===== config.mk =====
export PLATFORM = ihp-sg13g2
export DESIGN_NAME = truth_table_probe
export DESIGN_NICKNAME = d
export VERILOG_FILES = /design/src/rtl/truth_table_probe_pkg.sv /design/src/rtl/sync_2ff.sv /design/src/rtl/truth_table_probe.sv
export SDC_FILE = /design/constraint.sdc
export NUM_CORES = 1
export LEC_CHECK = 0
export ABC_AREA = 1
export BUFFER_PORTS_ARGS = -buffer_cell sg13g2_buf_4
export CORE_AREA = 35 35 120 123
export CTS_BUF_LIST = sg13g2_buf_8
export DETAILED_ROUTE_END_ITERATION = 6
export DIE_AREA = 0 0 155 158
export GPL_TIMING_DRIVEN = 0
export PLACE_DENSITY = 0.83
export REMOVE_ABC_BUFFERS = 1
export SYNTH_ARGS = -nofsm -noshare
export SYNTH_HDL_FRONTEND = slang
export SYNTH_HIERARCHICAL = 1
export SYNTH_SLANG_ARGS = --single-unit

===== constraint.sdc =====
create_clock -name clk -period 1.2 [get_ports clk]
set_input_delay 0.12 -clock clk [delete_from_list [all_inputs] [get_ports clk]]
set_output_delay 0.12 -clock clk [all_outputs]
set_load 0.1 [all_outputs]

===== src/rtl/truth_table_probe_pkg.sv =====
// Shared types and constants for the truth-table probe: FSM state encoding,
// number of input combinations swept and synchronizer depth.
package truth_table_probe_pkg;

    typedef enum logic [1:0] {
        ST_IDLE   = 2'd0,
        ST_DRIVE  = 2'd1,
        ST_SAMPLE = 2'd2,
        ST_DONE   = 2'd3
    } state_t;

    localparam int NUM_COMBOS  = 8;
    localparam int SYNC_STAGES = 2;
    localparam int COMBO_W     = 3;

endpackage


===== src/rtl/sync_2ff.sv =====
// Two-flop synchronizer bringing the asynchronous device output into clk.
module sync_2ff
    import truth_table_probe_pkg::*;
(
    input  logic clk,
    input  logic rst,
    input  logic d,
    output logic q
);

    logic [SYNC_STAGES-1:0] stage_r;

    // Shift chain; the first stage may go metastable, the last is safe to use.
    always_ff @(posedge clk) begin
        if (rst) begin
            stage_r <= {SYNC_STAGES{1'b0}};
        end else begin
            stage_r <= {stage_r[SYNC_STAGES-2:0], d};
        end
    end

    assign q = stage_r[SYNC_STAGES-1];

endmodule


===== src/rtl/truth_table_probe.sv =====
// Sweeps all 3-input combinations onto a logic device, captures its response
// per combination (combination 000 lands in the MSB) and compares to a code.
module truth_table_probe
    import truth_table_probe_pkg::*;
#(
    parameter int SETTLE_CYCLES = 4
) (
    input  logic       clk,
    input  logic       rst,
    input  logic       start,
    input  logic [7:0] expected,
    input  logic       dut_out,
    output logic [2:0] probe_in,
    output logic       busy,
    output logic       done,
    output logic [7:0] table_out,
    output logic       match
);

    localparam logic [7:0]         SETTLE_LAST = 8'(SETTLE_CYCLES - 1);
    localparam logic [COMBO_W-1:0] COMBO_LAST  = COMBO_W'(NUM_COMBOS - 1);

    state_t             state_r,  state_s;
    logic [7:0]         settle_r, settle_s;
    logic [COMBO_W-1:0] combo_r,  combo_s;
    logic [7:0]         shadow_r, shadow_s;
    logic [7:0]         exp_r,    exp_s;
    logic [2:0]         probe_r,  probe_s;
    logic               busy_r,   busy_s;
    logic               done_r,   done_s;
    logic [7:0]         table_r,  table_s;
    logic               match_r,  match_s;
    logic               sync_s;

    sync_2ff u_sync (
        .clk (clk),
        .rst (rst),
        .d   (dut_out),
        .q   (sync_s)
    );

    // Next-state and next-output logic; outputs are computed one edge ahead
    // so every port comes straight from a flop.
    always_comb begin
        state_s  = state_r;
        settle_s = settle_r;
        combo_s  = combo_r;
        shadow_s = shadow_r;
        exp_s    = exp_r;
        probe_s  = probe_r;
        busy_s   = busy_r;
        done_s   = 1'b0;
        table_s  = table_r;
        match_s  = match_r;
        case (state_r)
            ST_IDLE: begin
                probe_s = 3'b000;
                if (start) begin
                    state_s  = ST_DRIVE;
                    settle_s = 8'd0;
                    combo_s  = 3'd0;
                    exp_s    = expected;
                    busy_s   = 1'b1;
                end else begin
                    busy_s   = 1'b0;
                end
            end
            ST_DRIVE: begin
                if (settle_r == SETTLE_LAST) begin
                    state_s  = ST_SAMPLE;
                end else begin
                    settle_s = settle_r + 8'd1;
                end
            end
            ST_SAMPLE: begin
                shadow_s[3'd7 - combo_r] = sync_s;
                if (combo_r == COMBO_LAST) begin
                    // Final bit goes straight into the result so it is valid with done.
                    state_s = ST_DONE;
                    probe_s = 3'b000;
                    busy_s  = 1'b0;
                    done_s  = 1'b1;
                    table_s = shadow_s;
                    match_s = (shadow_s == exp_r);
                end else begin
                    state_s  = ST_DRIVE;
                    combo_s  = combo_r + 3'd1;
                    settle_s = 8'd0;
                    probe_s  = combo_r + 3'd1;
                end
            end
            ST_DONE: begin
                state_s = ST_IDLE;
                probe_s = 3'b000;
                busy_s  = 1'b0;
            end
            default: begin
                state_s = ST_IDLE;
                probe_s = 3'b000;
                busy_s  = 1'b0;
            end
        endcase
    end

    // State and output registers with synchronous reset.
    always_ff @(posedge clk) begin
        if (rst) begin
            state_r  <= ST_IDLE;
            settle_r <= 8'd0;
            combo_r  <= 3'd0;
            shadow_r <= 8'h00;
            exp_r    <= 8'h00;
            probe_r  <= 3'b000;
            busy_r   <= 1'b0;
            done_r   <= 1'b0;
            table_r  <= 8'h00;
            match_r  <= 1'b0;
        end else begin
            state_r  <= state_s;
            settle_r <= settle_s;
            combo_r  <= combo_s;
            shadow_r <= shadow_s;
            exp_r    <= exp_s;
            probe_r  <= probe_s;
            busy_r   <= busy_s;
            done_r   <= done_s;
            table_r  <= table_s;
            match_r  <= match_s;
        end
    end

    assign probe_in  = probe_r;
    assign busy      = busy_r;
    assign done      = done_r;
    assign table_out = table_r;
    assign match     = match_r;

endmodule


=== Word-level counts from Yosys, hierarchy flattened ===
Index checks and enable logic that the tools add are counted.

* Input port bits: 12
* Memory bits (read-only): 0
* Memories kept: 0
* Output and inout port bits: 14
* Bits in registers: 45
* Latch bits: 0
* Bits in writable memories: 0
* Logic and storage cells: 62

* Reduce and logical (&&, ||, !) cells: 14
* $mul: 0
* Equal/unequal tests: 11
* Div/mod/pow operators: 0
* Shift-type cells: 0
* Bitwise operators: 1
* Add/subtract/negate cells: 3
* Multiplexer cells: 20
* Order comparisons: 2

{| class="wikitable"
|+ Operator list
! cell !! count
|-
| 2-to-1 mux 8 bit || 3
|-
| one-hot mux 8 bit (3 select lines) || 1
|-
| one-hot mux 3 bit (2 select lines) || 2
|-
| != test 2 bit (second input constant) || 5
|-
| 2-to-1 mux 3 bit || 3
|-
| adder 8 x 1 -> 8 bit (second input constant) || 1
|-
| bitwise mux 8 bit || 1
|-
| == test 8 x 2 -> 1 bit (second input constant) || 1
|-
| == test 8 bit || 1
|-
| one-hot mux 2 bit (4 select lines) || 1
|-
| AND reduction 2 bit || 4
|-
| 2-to-1 mux 2 bit || 3
|-
| nonzero test 3 bit || 2
|-
| == test 2 bit (second input constant) || 2
|-
| < comparator 3 x 4 -> 1 bit (second input constant) || 1
|-
| 2-to-1 mux 1 bit || 4
|-
| AND reduction 4 bit || 1
|-
| nonzero test 2 bit || 2
|-
| OR reduction 2 bit || 2
|-
| adder 3 x 1 -> 3 bit (second input constant) || 1
|-
| demux 1 bit (select 3 bit) || 1
|-
| == test 3 bit (second input constant) || 1
|-
| greater-or-equal comparator 3 x 1 -> 1 bit (second input constant) || 1
|-
| one-hot mux 1 bit (3 select lines) || 1
|-
| 6 further kinds || 6
|}

=== Depth between registers and ports, before layout ===
Gate-level depths: netlist of run 1.

* Word-level depth: 7
* Gate-level depth with buffers: 11

=== Cells and area by module ===
The synthesis of run 1 kept the hierarchy.

{| class="wikitable"
|+ Modules (own cells, without submodules)
! module !! cells each !! area each (µm²) !! times used
|-
| truth_table_probe || 271 || 4082.4 || 1
|-
| sync_2ff || 7 || 141.5 || 1
|}

=== Worst setup path before layout of run 1 ===
OpenSTA, ideal clock, no wires.

* Path kind: flip-flop to flip-flop
* Start point: reg combo_r[2]
* End point: reg match_r (netlist: match)
* Cell stages (with the launch flop): 8
* Buffers on the path: 1
* Path slack: 0.225 ns
* Arrival: 0.849 ns
* Setup time: 0.126 ns
* Path through: dfrbpq_1 buf_8 nand3_1 o21ai_1 xnor2_1 nor2_1 nand3_1 a21oi_1

* Longest elaborated chain between the ends: 7
* Elaborated cells on any way between the ends: 10
* Classes of those cells: add/sub: 1; order compare: 2; eq/ne: 2; mux: 3; reduce/logical: 2

{| class="wikitable"
|+ Ends and longest elaborated chain
! what !! RTL line !! source
|-
| start, declared || truth_table_probe.sv:25 || <nowiki>logic [COMBO_W-1:0] combo_r, combo_s;</nowiki>
|-
| start signal, assigned || truth_table_probe.sv:121 || <nowiki>combo_r <= combo_s;</nowiki>
|-
| subtractor 3 bit || truth_table_probe.sv:76 || <nowiki>shadow_s[3'd7 - combo_r] = sync_s;</nowiki>
|-
| < comparator 3 x 4 -> 1 bit (not written as such) / greater-or-equal comparator 3 x 1 -> 1 bit (equally long branches) || truth_table_probe.sv:76 ||
|-
| logical AND 1 bit (not written as such) || truth_table_probe.sv:76 ||
|-
| 2-to-1 mux 1 bit (not written as such) || truth_table_probe.sv:76 ||
|-
| demux 1 bit (select 3 bit) || truth_table_probe.sv:76 ||
|-
| bitwise mux 8 bit || truth_table_probe.sv:76 ||
|-
| == test 8 bit || truth_table_probe.sv:84 || <nowiki>match_s = (shadow_s == exp_r);</nowiki>
|-
| end signal, assigned || truth_table_probe.sv:128 || <nowiki>match_r <= match_s;</nowiki>
|-
| end, declared || truth_table_probe.sv:32 || <nowiki>logic match_r, match_s;</nowiki>
|}

Parallel ways exist; a longest one is shown, timed or not.
A chain may end at the register's enable or synchronous reset.

=== Final worst setup path of run 1 ===
* Start point: reg state_r[1]
* End point: reg settle_r[6]

* Longest elaborated chain between the ends: 3
* Elaborated cells on any way between the ends: 9
* Classes of those cells: eq/ne: 5; mux: 1; reduce/logical: 3

{| class="wikitable"
|+ Ends and longest elaborated chain
! what !! RTL line !! source
|-
| start, declared || truth_table_probe.sv:23 || <nowiki>state_t state_r, state_s;</nowiki>
|-
| start signal, assigned || truth_table_probe.sv:119 || <nowiki>state_r <= state_s;</nowiki>
|-
| == test 2 bit (tied with other cells) || truth_table_probe.sv:55 || <nowiki>case (state_r)</nowiki>
|-
| != test 2 bit (no source line) / nonzero test 3 bit (equally long branches) || -- ||
|-
| AND reduction 4 bit (no source line) || -- ||
|-
| end signal, assigned || truth_table_probe.sv:120 || <nowiki>settle_r <= settle_s;</nowiki>
|-
| end, declared || truth_table_probe.sv:24 || <nowiki>logic [7:0] settle_r, settle_s;</nowiki>
|}

Parallel ways exist; a longest one is shown, timed or not.

==> impl_metrics.yaml, run 1 <==
synth:
  synthCells: 278
  avgSynthCellArea_sq_um: 15.2
  yosysSeqAreaShare_pct: 52.2
  synth_flop_cell: "dfrbpq_1"
  synth-seq-cells: 45
  synth_cell_types: 24
  synth_area_sq_um: 4220
  synthTopCellsByArea: "dfrbpq_1, o21ai_1, a21oi_1"
  synth_top_area_cell: "dfrbpq_1"
  yosys-top-cells-count: "dfrbpq_1, nand2_1, o21ai_1, a21oi_1, inv_1"
  synth.most_common_cell: "dfrbpq_1"
  yosys_warnings: 4
  yosys.area.top_type_share_pct: 52.2
drt:
  wl_per_cell_microns: 21.9
  drc: 0
  drtIter0Drc: 111
  metal2Wirelength_microns: 4380
  vias: 2070
  drt-vias-per-instance: 5.46
  metal4_length_microns: 367
  dr_wl_metal3_microns: 3550
  routed_wl_microns: 8290
  firstDrtPassIters: 4
  antenna_left: 0
power_and_ir_drop:
  total_power_mw: 3.41
  peakVddDrop_uv: 3650
  powerDensity_nw_per_um2: 633
  static-leakage-power_nw: 142
cts:
  cts_buffers: 9
  cts.path.max_buffers: 2
  cts_root_buf: "buf_8"
  htree_levels: 3
  clk_pin_slew_worst_paths_ns: 0.03
  holdBufCountCts: 0
  cts_num_sinks: 45
  clk_latency_ns: 0.17
  tritoncts: "done"
global_routing:
  grt_max_degree: 9
  grt-ovfl-total: 0
  antenna_found_initial: 0
  grt_first_pass_wirelength_microns: 12000
  track_usage_pct: 4.33
  grt_pass1_vias: 1983
floorplanning:
  rows: 22
  start_util_pct: 59.8
  n_tap_cell: 0
  die_h_microns: 158
  dieWidth_microns: 155
  core_sq_um: 7070
  die_area_sq_um: 24500
  io_pins: 26
placed_design:
  postPlaceCellArea_sq_um: 4910
  dpl.hpwl_microns: 6220
  port_buffers: 25
  place.gp.congestion: 0.483
  dpl_worst_slack_ns: -0.376
timing:
  worst_pin_slew_ns: 0.223
  setup_ws_ns: 0.0496
  fanout_violations: 0
  holdWs_ns: 0.0860
  fin_worst_skew_ns: 0.00287
  slew_headroom_pct: 91.1
  finalHoldViolCount: 0
  period_minus_slack_ns: 1.15
  report.final.slew_viol_count: 0
  setup_viol: 0
  period_share_pct: 95.9
  fmax_ghz: 0.869
outcome:
  status: "finished, final reports clean"
finish:
  post-route-util_pct: 76.2
  num_antenna_cells: 0
  drive_above_1_share_pct: 23.0
  finalInstanceArea_sq_um: 5380
  fin_nets: 390
  area_growth_pct: 27.4
setup_path:
  regToRegEndpoint: "settle_r[6]$_SDFFE_PP0P_"
  cp-endpoint: "settle_r[6]$_SDFFE_PP0P_"
  end_kind: "flip-flop"
  crit_path_start_kind: "flip-flop"
  setup.worst_path.start: "state_r[1]$_SDFFE_PP0P_"
  reg2reg_depth: 11
  crit_path_max_fanout: 8
  slowest_delay_ns: 0.20
  r2r_start: "state_r[1]$_SDFFE_PP0P_"
  crit_slowest_cell: "dfrbpq_2"
  regToRegSetupSlack_ns: 0.05
  path_cells: "inv_2 -> nor2_2 -> buf_8 -> buf_8 -> inv_4 -> nor2_2 -> nor2b_2 -> nand2_2 -> inv_4 -> o21ai_1 -> and3_1"
  required_ns: 1.26
  arrival_ns: 1.21
  setup.worst_path.class: "flip-flop to flip-flop"
min_path:
  hp-class: "input pin to flip-flop"
job:
  max_cap_viol_count: 0
## flip-flops by register name, indices dropped and copies added (netlist names)
| name | flops |
|---|---|
| busy | 1 |
| combo_r | 3 |
| done | 1 |
| exp_r | 8 |
| match | 1 |
| probe_in | 3 |
| settle_r | 8 |
| shadow_r | 8 |
| state_r | 2 |
| table_out | 8 |
| u_sync/stage_r | 2 |
## cell usage in the layout, fill, tap and decap left out
cell type,count
a21oi_1,32
a21oi_2,1
a22oi_1,1
and3_1,2
buf_1,22
buf_2,3
buf_4,26
buf_8,15
dfrbpq_1,41
dfrbpq_2,4
inv_1,31
inv_2,7
inv_4,4
nand2_1,37
nand2_2,8
nand2b_1,4
nand3_1,26
nand4_1,2
nor2_1,9
nor2_2,12
nor2b_2,3
nor3_1,4
nor3_2,4
o21ai_1,34
tiehi,45
xnor2_1,2
## cell type report
class | instances | area (sq um)
Clock buffer | 9 | 212
Clock inverter | 3 | 16.3
Fill cell | 305 | 1680
Inverter | 39 | 247
Multi-Input combinational cell | 181 | 1660
Sequential cell | 45 | 2210
Tie cell | 45 | 327
Timing Repair Buffer | 57 | 706
## cell families after synthesis
family | count (synthesis) | share of synthesized area (%)
AOI/OAI and AO/OA | 68 | 14.6
xor gates and xnor gates | 2 | 0.687
buffers and inverters | 50 | 8.46
DFF | 45 | 52.2
other | 2 | 0.344
and+or+nand+nor | 111 | 23.7
## report_power, final
part / switching, mW / total [mW] / internal (mW)
registers: 0.0240 / 2.13 / 2.11
clock network: 0.382 / 0.940 / 0.558
logic: 0.203 / 0.332 / 0.130
total: 0.608 / 3.41 / 2.80
## critical path: cells and delay by family, from the launching register on
family                 cells  cell delay (ns)
DFF                        1             0.20
AOI/OAI and AO/OA          1             0.10
and+or+nand+nor            5             0.43
buffers and inverters      5             0.31
## per-layer routing
| metal | GRT usage [%] | part of all wire, % |
|---|---|---|
| Metal5 | 0 | 0 |
| Metal2 | 11.1 | 53 |
| Metal4 | 0 | 4.4 |
| Metal3 | 6.75 | 43 |
## stage by stage
stage               TNS, ns  instances
floorplan           -0.0843        310
global placement      -5.15        335
detailed placement    -5.13        354
CTS                       0        370
global route        -0.0679        379
finish                    0        379
## repair_timing
action                                  in CTS  in global routing
resized for setup                           19                 16
setup buffers                                5                  9
pin swaps                                    1                 10
hold endpoints to repair                     0                  0
endpoints found under the setup margin      24                 16
## how the worst min path moves through the flow
stage                                            start                            to  slack (ns)  depth (start not counted)
final                                          dut_out  u_sync/stage_r[0]$_SDFF_PP0_        0.09                          3
after global routing                           dut_out  u_sync/stage_r[0]$_SDFF_PP0_        0.07                          3
after CTS                                      dut_out  u_sync/stage_r[0]$_SDFF_PP0_        0.08                          3
after detailed placement  u_sync/stage_r[0]$_SDFF_PP0_  u_sync/stage_r[1]$_SDFF_PP0_        0.25                          2
after global placement    u_sync/stage_r[0]$_SDFF_PP0_  u_sync/stage_r[1]$_SDFF_PP0_        0.24                          2
after floorplan                                    rst             busy$_SDFFE_PP0P_        0.17                          1
Power figures use the tool's default switching activity.
==> run 2: changes to the inputs <==
- ABC_AREA: 1 -> default
- CORE_AREA: 35 35 120 123 -> 35 35 121 124
- CTS_CLUSTER_SIZE: default -> 5
- DIE_AREA: 0 0 155 158 -> 0 0 156 159
- PLACE_DENSITY: 0.83 -> 0.81
- clock period: 1.2 -> 1.3 ns (I/O delays scaled with it)
==> run 2 against run 1 <==
Sequential power is 9% lower. Critical path depth is 4 lower. Cell area is 2.3% lower. Wire length is 8.9% lower. Worst setup slack better by 0.030 ns. Fmax is 5.7% lower. Register-to-register slack better by 0.03 ns. Die area is 1.3% higher. Synthesized cell count is 5.4% lower. Clock-buffer cell count stayed put. Highest routed layer unchanged.
==> impl_metrics.yaml, run 2 <==
power_and_ir_drop:
  pwr-share-seq_pct: 64.6
  p_int_mw: 2.51
  static-leakage-power_nw: 149
  pwr-share-comb_pct: 6.7
  power.share.clock_pct: 28.7
  powerDensity_nw_per_um2: 570
  peakVddDrop_uv: 5280
  switching_power_mw: 0.488
  switching_share_pct: 16.3
setup_path:
  required_ns: 1.34
  arrival_ns: 1.26
  crit_path_max_fanout: 8
  regToRegSetupSlack_ns: 0.08
  r2r_start: "combo_r[0]$_SDFFE_PP0P_"
  crit_path_start_kind: "flip-flop"
  end_kind: "flip-flop"
  regToRegEndpoint: "match$_SDFFE_PP0P_"
  reg2reg_depth: 7
  setup.worst_path.class: "flip-flop to flip-flop"
floorplanning:
  rows: 22
  die_area_sq_um: 24800
  io_pins: 26
  dieWidth_microns: 156
  n_tap_cell: 0
  core_sq_um: 7150
  die_h_microns: 159
  start_util_pct: 59.4
timing:
  setup_viol: 0
  report.final.slew_viol_count: 0
  period_share_pct: 93.9
  rsz0062_at_grt: "no"
  fmax_ghz: 0.820
  fin_tns_setup_ns: 0
  worst_pin_slew_ns: 0.331
  finalHoldViolCount: 0
  period_minus_slack_ns: 1.22
  slew_headroom_pct: 86.8
  fanout_violations: 0
  fin_worst_skew_ns: 0.00286
synth:
  synthTopCellsByArea: "dfrbpq_1, a21oi_1, nand2_1"
  synth.most_common_cell: "dfrbpq_1"
  yosys-top-cells-count: "dfrbpq_1, nand2_1, a21oi_1, nor2_1, nor2b_1"
  avgSynthCellArea_sq_um: 16.1
  synth_area_sq_um: 4240
  synth_top_area_cell: "dfrbpq_1"
  yosysSeqAreaShare_pct: 51.9
  synthCells: 263
  yosys_warnings: 4
  synth_cell_types: 28
  synth-seq-cells: 45
  synth_flop_cell: "dfrbpq_1"
  yosys.area.top_type_share_pct: 51.9
drt:
  drt-vias-per-instance: 5.43
  metal4_length_microns: 205
  metal2Wirelength_microns: 3790
  wl_per_cell_microns: 21.1
  antenna_left: 0
  drc: 0
  dr_wl_metal3_microns: 3560
  drtIter0Drc: 146
  firstDrtPassIters: 4
  vias: 1945
  routed_wl_microns: 7550
cts:
  htree_levels: 3
  tritoncts: "done"
  clk_latency_ns: 0.17
  cts_num_sinks: 45
  clk_pin_slew_worst_paths_ns: 0.03
  cts.path.max_buffers: 2
  cts_buffers: 9
  cts_root_buf: "buf_8"
global_routing:
  grt_max_degree: 9
  antenna_found_initial: 0
  track_usage_pct: 4.12
  grt_pass1_vias: 1926
  grt-ovfl-total: 0
  grt_first_pass_wirelength_microns: 11800
placed_design:
  postPlaceCellArea_sq_um: 5000
  place.gp.congestion: 0.490
  port_buffers: 25
  dpl.hpwl_microns: 5940
finish:
  final_cell_mix: "dfrbpq_1, tiehi, nand2_1"
  drive_above_1_share_pct: 11.5
  area_growth_pct: 24.0
  fin_nets: 369
  post-route-util_pct: 73.6
  final.fill_count: 321
  num_antenna_cells: 0
  finalInstanceArea_sq_um: 5260
min_path:
  hold_path.startpoint: "dut_out"
  hp-class: "input pin to flip-flop"
  hold_path_end: "u_sync/stage_r[0]$_SDFF_PP0_"
  whs_path_depth: 2
job:
  max_cap_viol_count: 0
outcome:
  status: "finished, final reports clean"
[run 2: changes by cell type in the layout (fill, tap and decap cells not counted), moves of 12 or more]
cell / before / now
nor2b_1: 0 / 17
o21ai_1: 34 / 9
nand3_1: 26 / 8
nor2_1: 9 / 21
mux2_1: 0 / 13
inv_1: 31 / 10
[run 2: layout make-up]
cell class / count / area, sq um / share of cell area, %
Sequential cell: 45 / 2200 / 41.9
Multi-Input combinational cell: 198 / 1900 / 36.2
Timing Repair Buffer: 51 / 561 / 10.7
Tie cell: 45 / 327 / 6.21
Clock buffer: 9 / 212 / 4.03
Inverter: 7 / 38.1 / 0.724
Clock inverter: 3 / 16.3 / 0.310
[run 2: metal layers]
layer | part of all wire (%) | vias up | global-route usage [%]
Metal5 | 0 | - | 0
Metal4 | 2.7 | 0 | 0
Metal3 | 47 | 29 | 6.99
Metal2 | 50 | 846 | 9.71
Metal1 | - | 1070 | -
[run 2: worst max-delay path by stage]
stage / start / endpoint / slack [ns] / cells past startpoint
after floorplan: combo_r[1]$_SDFFE_PP0P_ / match$_SDFFE_PP0P_ / 0.11 / 5
after global placement: state_r[0]$_SDFFE_PP0P_ / settle_r[6]$_SDFFE_PP0P_ / -0.14 / 4
after detailed placement: combo_r[0]$_SDFFE_PP0P_ / settle_r[6]$_SDFFE_PP0P_ / -0.11 / 6
after CTS: combo_r[0]$_SDFFE_PP0P_ / settle_r[6]$_SDFFE_PP0P_ / 0.02 / 7
after global routing: combo_r[0]$_SDFFE_PP0P_ / settle_r[6]$_SDFFE_PP0P_ / 0.009 / 8
final: combo_r[0]$_SDFFE_PP0P_ / match$_SDFFE_PP0P_ / 0.08 / 7
[run 2: repair_timing]
action                     in CTS  in global routing
setup buffers                   3                  1
resized for setup               0                  4
setup endpoints to repair      15                 14
hold buffers                    0                  0
pin swaps                       1                  1
[run 2: kinds of logic after synthesis]
| kind of cell | share of synthesized area [%] |
|---|---|
| simple gates | 25.9 |
| compound gates | 11.0 |
| flops | 51.9 |
| buf+inv | 2.86 |
| mux | 5.56 |
| xor+xnor | 2.39 |
| other cells | 0.342 |
[run 2: power by group through the flow]
stage	registers [mW]	logic, mW	clock network [mW]
5_1_grt	1.94	0.223	0.918
3_3_place_gp	1.96	0.174	0
4_1_cts	1.94	0.195	0.878
3_5_place_dp	1.95	0.195	0
6_report	1.94	0.202	0.861
2_1_floorplan	1.96	0.106	0
[run 2: worst max-delay path, cell delays in order, from the launching register on]
cell and delay [ns]:
dfrbpq_1 0.19, buf_2 0.13, nand3_1 0.12, buf_1 0.13, mux2_1 0.15, xor2_1 0.10
or4_1 0.21, o21ai_1 0.08
[run 2: metrics by stage]
| stage | worst slack (ns) | std cells | power [mW] | hold slack [ns] |
|---|---|---|---|---|
| final | 0.0799 | 358 | 3.00 | 0.112 |
| after global placement | -0.135 | 320 | 2.13 | 0.252 |
| after floorplan | 0.110 | 295 | 2.07 | 0.183 |
| after detailed placement | -0.112 | 342 | 2.15 | 0.256 |
| after global routing | 0.00875 | 358 | 3.08 | 0.0990 |
| after CTS | 0.0168 | 357 | 3.01 | 0.102 |
==> run 3: changes to the inputs <==
- REMOVE_ABC_BUFFERS: 1 -> default
==> run 3 against run 2 <==
Global-route usage is 0.33 points higher. Hold slack worse by 0.025 ns. Sequential share of layout area is 0.37 points lower. Power is 0.38% higher. Highest routed layer is now Metal5. Wire length is 8.0% higher. Critical path depth stayed put. Critical endpoint unchanged.
==> impl_metrics.yaml, run 3 (synthesis results as in run 2) <==
outcome:
  status: "finished, final reports clean"
timing:
  finalHoldViolCount: 0
  rsz0062_at_grt: "no"
  report.final.slew_viol_count: 0
  worst_pin_slew_ns: 0.330
  setup_ws_ns: 0.0644
  period_share_pct: 95.0
  fin_worst_skew_ns: 0.00283
  fin_tns_setup_ns: 0
  fmax_ghz: 0.809
  period_minus_slack_ns: 1.24
  slew_headroom_pct: 86.9
  setup_viol: 0
  fanout_violations: 0
setup_path:
  path_cells: "buf_2 -> buf_4 -> nand2_1 -> or2_1 -> nor4_2 -> nand4_1 -> o21ai_1"
  crit_path_start_kind: "flip-flop"
  regToRegSetupSlack_ns: 0.06
  crit_slowest_cell: "dfrbpq_2"
  setup.worst_path.class: "flip-flop to flip-flop"
  crit_path_max_fanout: 8
  required_ns: 1.34
  reg2reg_depth: 7
  path_depth: 7
  arrival_ns: 1.28
  crit_family: "simple AND/OR/NAND/NOR gates"
  end_kind: "flip-flop"
  crit_buf_inv: 2
  slowest_delay_ns: 0.23
drt:
  dr_wl_metal3_microns: 3680
  metal4_length_microns: 172
  drc: 0
  vias: 2035
  antenna_left: 0
  metal2Wirelength_microns: 4300
  wl_per_cell_microns: 22.7
  highest_layer: "Metal5"
  drtIter0Drc: 78
  routed_wl_microns: 8160
  firstDrtPassIters: 4
  drt-vias-per-instance: 5.65
finish:
  drive_above_1_share_pct: 13.1
  final_common_cell: "tiehi"
  final_cell_mix: "tiehi, dfrbpq_1, nand2_1"
  area_growth_pct: 25.2
  finalInstanceArea_sq_um: 5310
  regArea_sq_um: 2210
  final.fill_count: 334
  fin_nets: 371
  num_antenna_cells: 0
  multi_input_comb_area_sq_um: 1930
floorplanning:
  die_area_sq_um: 24800
  start_util_pct: 59.4
  io_pins: 26
  rows: 22
  n_tap_cell: 0
  die_h_microns: 159
  dieWidth_microns: 156
  core_sq_um: 7150
power_and_ir_drop:
  pwr-share-seq_pct: 64.4
  total_power_mw: 3.01
  switching_power_mw: 0.497
  power.share.clock_pct: 28.6
  switching_share_pct: 16.5
  peakVddDrop_uv: 5590
  pwr-share-comb_pct: 6.9
  p_int_mw: 2.51
  static-leakage-power_nw: 143
  powerDensity_nw_per_um2: 567
cts:
  htree_levels: 3
  holdBufCountCts: 0
  cts_num_sinks: 45
  cts.path.max_buffers: 2
  cts_buffers: 9
  cts_root_buf: "buf_8"
  clk_pin_slew_worst_paths_ns: 0.03
  tritoncts: "done"
  clk_latency_ns: 0.17
job:
  max_cap_viol_count: 0
placed_design:
  dpl_worst_slack_ns: -0.0270
  dpl.hpwl_microns: 6370
  port_buffers: 25
  place.gp.congestion: 0.490
  postPlaceCellArea_sq_um: 5010
global_routing:
  antenna_found_initial: 0
  grt_first_pass_wirelength_microns: 12800
  grt_pass1_vias: 2041
  grt_max_degree: 9
  grt-ovfl-total: 0
  track_usage_pct: 4.44
min_path:
  whs_path_depth: 2
  hp-class: "input pin to flip-flop"
[run 3: worst paths after layout]
path,end,start
hold / removal,u_sync/stage_r[0]$_SDFF_PP0_,rst
setup / recovery,match$_SDFFE_PP0P_,combo_r[1]$_SDFFE_PP0P_
setup reg to reg,match$_SDFFE_PP0P_,combo_r[1]$_SDFFE_PP0P_
hold reg to reg,u_sync/stage_r[1]$_SDFF_PP0_,u_sync/stage_r[0]$_SDFF_PP0_
[run 3: layer usage]
layer	global-route usage, %	vias to the layer above
Metal2	10.5	907
Metal5	0	-
Metal4	0	2
Metal3	7.53	47
Metal1	-	1079
[run 3: cell type report]
| type | instances | area share, % |
|---|---|---|
| sequential | 45 | 41.5 |
| buffer | 11 | 1.57 |
| timing repair buffer | 42 | 9.49 |
| multi-input combinational | 198 | 36.2 |
| clock inverter | 3 | 0.307 |
| clock buffer | 9 | 4.00 |
| inverter | 7 | 0.717 |
| tie | 45 | 6.15 |
[run 3: what timing repair did]
action / in CTS / in global routing
resized for setup: 1 / 7
pin swaps: 1 / 2
cloned: 0 / 0
endpoints found under the setup margin: 3 / 8
setup buffers: 3 / 2
[run 3: power groups by stage]
stage               Sequential (mW)  Clock (mW)  Combinational (mW)
finish                         1.94       0.862               0.209
floorplan                      1.96           0               0.121
CTS                            1.94       0.878               0.198
detailed placement             1.96           0               0.197
global placement               1.95           0               0.186
global route                   1.94       0.917               0.228
[run 3: per-stage QoR]
step           util (%)  cells  hold WS [ns]
4_1_cts            73.7    358        0.0779
6_report           74.4    360        0.0871
5_1_grt            74.4    360        0.0712
3_3_place_gp       68.8    331         0.248
3_5_place_dp       70.1    343         0.258
2_1_floorplan         -    306         0.183
